## src/rtl/spi_master_ctrl.sv

```systemverilog
// SPI mode-0 master: one frame per start request, MSB first, four chip-selects.
// sclk, mosi and cs_n come straight from flops so the pins stay glitch-free.
module spi_master_ctrl #(
    parameter int DATA_W  = 16,
    parameter int CLK_DIV = 6
) (
    input  logic              clk,
    input  logic              async_reset,
    input  logic              start,
    input  logic [DATA_W-1:0] tx_data,
    input  logic [1:0]        cs_sel,
    output logic              busy,
    output logic              done,
    output logic [DATA_W-1:0] rx_data,
    output logic              sclk,
    output logic              mosi,
    input  logic              miso,
    output logic [3:0]        cs_n
);

    localparam logic [7:0] DIV_M1   = 8'(CLK_DIV - 1);
    localparam logic [5:0] LAST_BIT = 6'(DATA_W - 1);

    typedef enum logic [2:0] {IDLE, SETUP, SHIFT_HI, SHIFT_LO, HOLD, GAP} state_t;

    state_t            r_state;
    state_t            w_state_nxt;
    logic [7:0]        r_cnt;
    logic [5:0]        r_bits;
    logic [DATA_W-1:0] r_tx;
    logic [DATA_W-1:0] r_rx;
    logic [DATA_W-1:0] r_rx_data;
    logic [3:0]        r_cs_n;
    logic              r_sclk;
    logic              r_done;
    logic              r_arm;
    logic              r_miso_s1;
    logic              r_miso_s2;
    logic              w_phase_end;
    logic              w_last_bit;
    logic              w_accept;
    logic              w_finish;

    always_ff @(posedge clk or posedge async_reset) begin
        if (async_reset) r_state <= IDLE;
        else             r_state <= w_state_nxt;
    end

    // r_arm blocks acceptance on the first edge after reset; r_done blocks it in the done cycle
    always_comb begin
        w_state_nxt = r_state;
        w_accept    = 1'b0;
        w_phase_end = (r_cnt == 8'd0);
        w_last_bit  = (r_bits == LAST_BIT);
        case (r_state)
            IDLE: begin
                if (start && r_arm && !r_done) begin
                    w_accept    = 1'b1;
                    w_state_nxt = SETUP;
                end
            end
            SETUP:    if (w_phase_end) w_state_nxt = SHIFT_HI;
            SHIFT_HI: if (w_phase_end) w_state_nxt = SHIFT_LO;
            SHIFT_LO: if (w_phase_end) w_state_nxt = w_last_bit ? HOLD : SHIFT_HI;
            HOLD:     if (w_phase_end) w_state_nxt = GAP;
            GAP:      if (w_phase_end) w_state_nxt = IDLE;
            default:  w_state_nxt = IDLE;
        endcase
        w_finish = (r_state == GAP) && (w_state_nxt == IDLE);
    end

    always_ff @(posedge clk or posedge async_reset) begin
        if (async_reset) begin
            r_cnt     <= '0;
            r_bits    <= '0;
            r_tx      <= '0;
            r_rx      <= '0;
            r_rx_data <= '0;
            r_cs_n    <= '1;
            r_sclk    <= 1'b0;
            r_done    <= 1'b0;
            r_arm     <= 1'b0;
            r_miso_s1 <= 1'b0;
            r_miso_s2 <= 1'b0;
        end else begin
            r_arm     <= 1'b1;
            r_miso_s1 <= miso;
            r_miso_s2 <= r_miso_s1;
            r_done    <= w_finish;
            r_sclk    <= (w_state_nxt == SHIFT_HI);

            if (w_state_nxt != r_state) r_cnt <= DIV_M1;
            else if (!w_phase_end)      r_cnt <= r_cnt - 8'd1;

            if (w_accept) begin
                r_tx   <= tx_data;
                r_rx   <= '0;
                r_bits <= '0;
                r_cs_n <= ~(4'b0001 << cs_sel);
            end

            // mosi is the shift-register MSB, so it moves only on the sclk falling edge
            if (r_state == SHIFT_HI && w_phase_end) begin
                r_rx <= {r_rx[DATA_W-2:0], r_miso_s2};
                if (!w_last_bit) r_tx <= {r_tx[DATA_W-2:0], 1'b0};
            end

            if (r_state == SHIFT_LO && w_phase_end) r_bits <= r_bits + 6'd1;

            if (r_state == HOLD && w_phase_end) begin
                r_cs_n <= '1;
                r_tx   <= '0;
            end

            if (w_finish) r_rx_data <= r_rx;
        end
    end

    assign busy    = (r_state != IDLE);
    assign done    = r_done;
    assign rx_data = r_rx_data;
    assign sclk    = r_sclk;
    assign mosi    = r_tx[DATA_W-1];
    assign cs_n    = r_cs_n;

endmodule

```

## config.mk

```make
export PLATFORM = ihp-sg13g2
export DESIGN_NAME = spi_master_ctrl
export DESIGN_NICKNAME = d
export VERILOG_FILES = /design/src/rtl/spi_master_ctrl.sv
export SDC_FILE = /design/constraint.sdc
export NUM_CORES = 1
export LEC_CHECK = 0
export BUFFER_PORTS_ARGS = -buffer_cell sg13g2_buf_2
export CAP_MARGIN = 15
export CELL_PAD_IN_SITES_DETAIL_PLACEMENT = 1
export CELL_PAD_IN_SITES_GLOBAL_PLACEMENT = 1
export CORE_MARGIN = 20
export CORE_UTILIZATION = 45
export CTS_CLUSTER_DIAMETER = 30
export DETAILED_ROUTE_END_ITERATION = 8
export GPL_TIMING_DRIVEN = 0
export HOLD_SLACK_MARGIN = 0.03
export PLACE_DENSITY = 0.83
export SLEW_MARGIN = 20
export SYNTH_ARGS = -nofsm -noshare
export SYNTH_HDL_FRONTEND = slang
export SYNTH_SLANG_ARGS = --single-unit
```

## constraint.sdc

```tcl
create_clock -name clk -period 1.85 [get_ports clk]
set_input_delay 0.185 -clock clk [delete_from_list [all_inputs] [get_ports clk]]
set_output_delay 0.185 -clock clk [all_outputs]
set_load 0.03 [all_outputs]
```

==> flow_summary.toml, run 1 <==
[status]
status = "finished with violations"
violations = "fanout limit"

[layout]
num_antenna_cells = 0
fin_util = 0.554
fillers = 877
area_delta_synth_final_pct = 17.6
final_nets = 463
stdcell_count = 445
layout-drive-gt1-share = 0.171

[critical_path]
path_buf_inv = 6
timing.rr.start = "r_state[1]"
path_max_fanout = 8
arrival_ps = 1870
r2r_end = "r_rx[15]"
path_cells = "or3_1 -> buf_1 -> buf_1 -> or2_1 -> buf_1 -> buf_2 -> buf_1 -> buf_1 -> nand3_1 -> o21ai_1"
required_ps = 2030
crit_top_cell = "buf_1"
worst-r2r-cell-count = 10
critPathTopFamily = "buffers and inverters"
critical_path_class = "reg -> reg"
end_kind = "flop"
slowest_delay_ps = 210
cp_slowest_cell = "dfrbpq_1"
start_kind = "flop"
path_depth = 10
r2r_setup_slack_ps = 160

[place]
gp_congestion = 0.475
hpwl_mm = 9.33
io_buffers = 45
post-place-cells = 421

[pwr]
switching_share = 0.240
power_frac_seq = 0.577
combPwrFrac = 0.204
p_sw_uw = 1200
clockPowerShare = 0.218
leakage_uw = 0.370
peakVddDrop_uv = 7220
internal-power_uw = 3790
power_uw = 4990
p_per_area_mw_per_mm2 = 673

[clock_network]
cts_root_buffer = "buf_4"
h-tree-depth = 4
cts.sinks = 74
cts_tree = "built"
numCtsBuffers = 17
insertion_delay_ps = 330
cts_max_path_buffers = 2
clk_pin_slew_worst_paths_ps = 30

[grt]
grt_use_total = 0.0715
antenna_found_initial = 0
grt_max_degree = 17
overflow = 0
grt_pass1_vias = 3028
grt_pass1_wl_mm = 20.0

[floorplan]
pin_count = 46
initial_core_util = 0.471
n_tap_cell = 0
coreArea_mm2 = 0.0134
rows = 30
die_x_um = 158
die_y_um = 158
dieArea_mm2 = 0.0251

[timing]
fin_crit_sh = 0.912
setup_viol = 0
fin_setup_tns_ps = 0
drv_slew = 0
drv_fanout = 1
min_period_ps = 1690
fmax_mhz = 593
worst_pin_slew_ps = 378
finalHoldViolations = 0
relSlewSlack = 0.849
skew_ps = 4.38
whs_ps = 47.7
rsz0062_at_grt = "no"

[synthesis]
synth_flop_cell = "dfrbpq_1"
synth.top_cell.area_share = 0.575
synth_cell_types = 31
ys_ff_latch = 74
yosysWarnings = 1
ys_seq_area_frac = 0.575
syn_inst = 340
syn_avg_cell_area_um2 = 18.5
synth.net_count = 362
yosys-top-cells-area = "dfrbpq_1, o21ai_1, mux2_1"
yosys.area.top_type = "dfrbpq_1"
synth_area_mm2 = 0.00631

[drt]
avgRoutedWirePerCell_um = 28.2
wl_metal4_um = 275
dr.pass1.iters = 4
detail-route-antenna-nets = 0
wl_metal2_mm = 7.25
via_per_inst = 6.36
drtIter0Drc = 131
drc = 0
wl_mm = 12.6
dr_wl_metal3_mm = 5.04
dr_total_vias = 2828

[run]
drv_cap = 0

[worst_hold_path]
min_path_cells = 3
holdPathEnd = "r_tx[0]"
hold_class = "in -> reg"
hp-start = "tx_data[0]"
[cells by family (layout without fill, tap and decap cells)]
family                 after synthesis  after routing  share of synthesized area
buffers and inverters               56            161                     0.0645
multiplexers                        19             19                     0.0553
AND/OR/NAND/NOR                    116            116                      0.179
other                                1              1                    0.00115
AO/OA/AOI/OAI                       71             71                      0.118
flip-flops                          74             74                      0.575
XOR/XNOR                             3              3                    0.00691
[cells in the final DEF, fill, tap and decap left out, types with 2 or more instances in the layout]
master	count
nand2b_1	2
dfrbpq_1	74
a221oi_1	16
a21o_1	4
or3_1	17
mux2_2	2
o21ai_1	39
inv_1	33
nor3_1	4
nor4_1	2
nand3b_1	6
a21oi_1	12
nor4_2	2
buf_1	57
or2_1	5
nand4_1	5
buf_4	5
mux2_1	17
buf_2	48
xor2_1	3
buf_8	17
nor2_1	21
nand3_1	27
nand2_1	18
nor2b_1	2
[worst max-delay path by stage]
| stage | startpoint | slack (ps) | end |
|---|---|---|---|
| final | r_state[1] | 160 | r_rx[15] |
| after global routing | r_bits[0] | 50 | r_tx[5] |
| after CTS | r_state[1] | 110 | r_rx[15] |
| after detailed placement | r_state[1] | 150 | r_rx[2] |
| after global placement | async_reset | -350 | cs_n[0] |
| after floorplan | async_reset | 170 | cs_n[0] |
[worst min-delay path, delay by kind of cell]
family                 cells  cell delay, ps
AND/OR/NAND/NOR            1              30
AO/OA/AOI/OAI              1              60
buffers and inverters      1              60
[power by group through the flow]
| stage | clock, µW | sequential, µW | combinational (µW) |
|---|---|---|---|
| after floorplan | 0 | 2860 | 706 |
| after global placement | 0 | 2890 | 900 |
| after detailed placement | 0 | 2900 | 1010 |
| after CTS | 1110 | 2880 | 1020 |
| after global routing | 1170 | 2910 | 1130 |
| final | 1090 | 2880 | 1020 |
[layer usage]
metal | share of wire | track usage
Metal3 | 0.40 | 0.103
Metal4 | 0.022 | 0.00130
Metal2 | 0.58 | 0.191
Metal5 | 0 | 0
[cells in the mapped netlist (2+ instances only)]
| master | instances |
|---|---|
| nor2_1 | 21 |
| nand3b_1 | 6 |
| nor2b_1 | 2 |
| nor3_1 | 4 |
| a21o_1 | 4 |
| buf_1 | 22 |
| nor4_1 | 2 |
| a221oi_1 | 16 |
| nand3_1 | 27 |
| dfrbpq_1 | 74 |
| o21ai_1 | 39 |
| nor4_2 | 2 |
| mux2_1 | 17 |
| inv_1 | 27 |
| nand2_1 | 18 |
| buf_2 | 2 |
| mux2_2 | 2 |
| nand4_1 | 5 |
| or3_1 | 17 |
| or2_1 | 5 |
| nand2b_1 | 2 |
| xor2_1 | 3 |
| a21oi_1 | 12 |
| buf_4 | 4 |
[state kept, by name, indices dropped and copies added (netlist names)]
name,count
r_state,3
r_arm,1
cs_n,4
r_rx,16
r_bits,6
sclk,1
r_miso_s1,1
r_cnt,8
r_miso_s2,1
r_tx,16
done,1
rx_data,16
[metrics by stage]
step / worst slack (ps) / cell area, µm²
4_1_cts: 108 / 7420
6_report: 163 / 7420
2_1_floorplan: 169 / 6310
5_1_grt: 47.6 / 7420
3_5_place_dp: 153 / 6970
3_3_place_gp: -348 / 6710
[final cells by class]
cell class,count,area (µm²),area share
Timing Repair Buffer,82,688,0.0927
Sequential cell,74,3630,0.489
Multi-Input combinational cell,209,2270,0.306
Clock buffer,17,392,0.0528
Clock inverter,6,32.7,0.00440
Tie cell,1,7.26,0.000978
Buffer,29,259,0.0350
Inverter,27,147,0.0198
[what timing repair did]
item	in CTS	in global routing
gates resized for setup	0	1
endpoints found under the setup margin	0	1
hold buffers	1	0
setup buffers	0	0
endpoints found under the hold margin	1	0
(Power assumes the default switching activity.)
==> run 2: changes to the inputs <==
--- a/config.mk
+++ b/config.mk
@@ -5,7 +5,7 @@
 export SDC_FILE = /design/constraint.sdc
 export NUM_CORES = 1
 export LEC_CHECK = 0
-export BUFFER_PORTS_ARGS = -buffer_cell sg13g2_buf_2
+export BUFFER_PORTS_ARGS = -buffer_cell sg13g2_buf_1
 export CAP_MARGIN = 15
 export CELL_PAD_IN_SITES_DETAIL_PLACEMENT = 1
 export CELL_PAD_IN_SITES_GLOBAL_PLACEMENT = 1
==> flow_summary.toml, run 2 (synthesized netlist as in run 1, its figures left out) <==
[worst_hold_path]
hold_class = "in -> reg"
holdPathEnd = "cs_n[3]"
min_path_cells = 3
hp-start = "cs_sel[1]"

[grt]
grt_pass1_vias = 3030
grt_use_total = 0.0720
grt_pass1_wl_mm = 20.2
antenna_found_initial = 0
grt_max_degree = 17
overflow = 0

[timing]
fmax_mhz = 594
rsz0062_at_grt = "no"
relSlewSlack = 0.860
skew_ps = 6.43
finalHoldViolations = 0
fin_setup_tns_ps = 0
drv_slew = 0
setup_viol = 0
drv_fanout = 1
fin_crit_sh = 0.909
worst_pin_slew_ps = 350
min_period_ps = 1680

[floorplan]
initial_core_util = 0.471
coreArea_mm2 = 0.0134
die_x_um = 158
n_tap_cell = 0
pin_count = 46
dieArea_mm2 = 0.0251
die_y_um = 158
rows = 30

[critical_path]
start_kind = "flop"
timing.rr.start = "r_bits[0]"
slowest_delay_ps = 250
crit_top_cell = "buf_1"
critPathTopFamily = "buffers and inverters"
critical_path_class = "reg -> reg"
cp_slowest_cell = "dfrbpq_1"
r2r_end = "r_tx[4]"
end_kind = "flop"
r2r_setup_slack_ps = 170
path_buf_inv = 4
required_ps = 2040
arrival_ps = 1870
path_cells = "nand4_1 -> nor3_2 -> buf_1 -> or4_1 -> buf_2 -> buf_4 -> buf_1 -> a221oi_1"
path_max_fanout = 8
worst-r2r-cell-count = 8

[clock_network]
cts_root_buffer = "buf_4"
h-tree-depth = 4
cts_resized = 0
cts_tree = "built"
cts_max_path_buffers = 2
numCtsBuffers = 17
clk_pin_slew_worst_paths_ps = 30
cts.sinks = 74
insertion_delay_ps = 340

[layout]
final_cell_mix = "buf_1, dfrbpq_1, o21ai_1"
num_antenna_cells = 0
stdcell_count = 446
area_delta_synth_final_pct = 16.6
final_nets = 464
final_common_cell = "buf_1"
layout-drive-gt1-share = 0.0673

[drt]
wl_mm = 12.6
dr_total_vias = 2835
detail-route-antenna-nets = 0
drc = 0
avgRoutedWirePerCell_um = 28.2
dr.pass1.iters = 4
via_per_inst = 6.36
drtIter0Drc = 193

[status]
status = "finished with violations"
violations = "fanout limit"

[pwr]
peakVddDrop_uv = 12200
leakage_uw = 0.374
p_per_area_mw_per_mm2 = 678

[run]
drv_cap = 0

[place]
gp_congestion = 0.476
post-place-cells = 421
io_buffers = 45
hpwl_mm = 9.48
[run 2: cell count changes in the layout (fill, tap and decap cells not counted)]
cell,change
buf_2,-46
buf_1,+46
dlygate4sd3_1,+1
[run 2: per-layer routing]
metal | GRT usage | vias up | share of wire | wire length [µm]
Metal5 | 0 | - | 0 | 0
Metal2 | 0.197 | 1336 | 0.58 | 7290
Metal1 | - | 1455 | - | -
Metal3 | 0.101 | 44 | 0.40 | 5080
Metal4 | 0.000740 | 0 | 0.017 | 218
[run 2: power breakdown]
part / internal (µW) / switching [µW]
Clock: 661 / 439
Combinational: 427 / 576
Sequential: 2690 / 190
[run 2: area by class of cell]
| cell class | instances | area, µm² |
|---|---|---|
| buffer | 29 | 259 |
| tie | 1 | 7.26 |
| inverter | 27 | 147 |
| fill | 886 | 6040 |
| clock buffer | 17 | 392 |
| multi-input combinational | 209 | 2270 |
| sequential | 74 | 3630 |
| timing repair buffer | 83 | 621 |
| clock inverter | 6 | 32.7 |
[run 2: worst reg2reg max path: stages (launching register included)]
cell and delay [ps]:
dfrbpq_1 250, nand4_1 240, nor3_2 160, buf_1 200, or4_1 120, buf_2 110, buf_4 120, buf_1 190
a221oi_1 140
[run 2: stage by stage]
| stage | total power [µW] | hold slack (ps) | setup slack, ps | instance area (µm²) | util |
|---|---|---|---|---|---|
| final | 4980 | 76.3 | 168 | 7350 | 0.549 |
| after global routing | 5200 | 53.5 | 9.26 | 7350 | 0.549 |
| after CTS | 5000 | 63.9 | 143 | 7350 | 0.549 |
| after detailed placement | 3890 | 193 | 157 | 6890 | 0.515 |
| after floorplan | 3570 | 184 | 169 | 6310 | - |
| after global placement | 3770 | 185 | -342 | 6630 | 0.495 |
[run 2: worst max-delay path by stage]
stage	start	to	slack, ps	depth (start not counted)
after floorplan	async_reset	cs_n[0]	170	1
after global routing	r_bits[0]	r_tx[4]	9	8
final	r_bits[0]	r_tx[4]	170	8
after global placement	async_reset	cs_n[0]	-340	2
after CTS	r_bits[0]	r_tx[4]	140	8
after detailed placement	r_bits[0]	r_tx[4]	160	8
[run 2: timing repair]
action,4_1_cts,5_1_grt
hold endpoints to repair,2,0
hold buffers,2,0
setup buffers,0,0
endpoints found under the setup margin,0,1
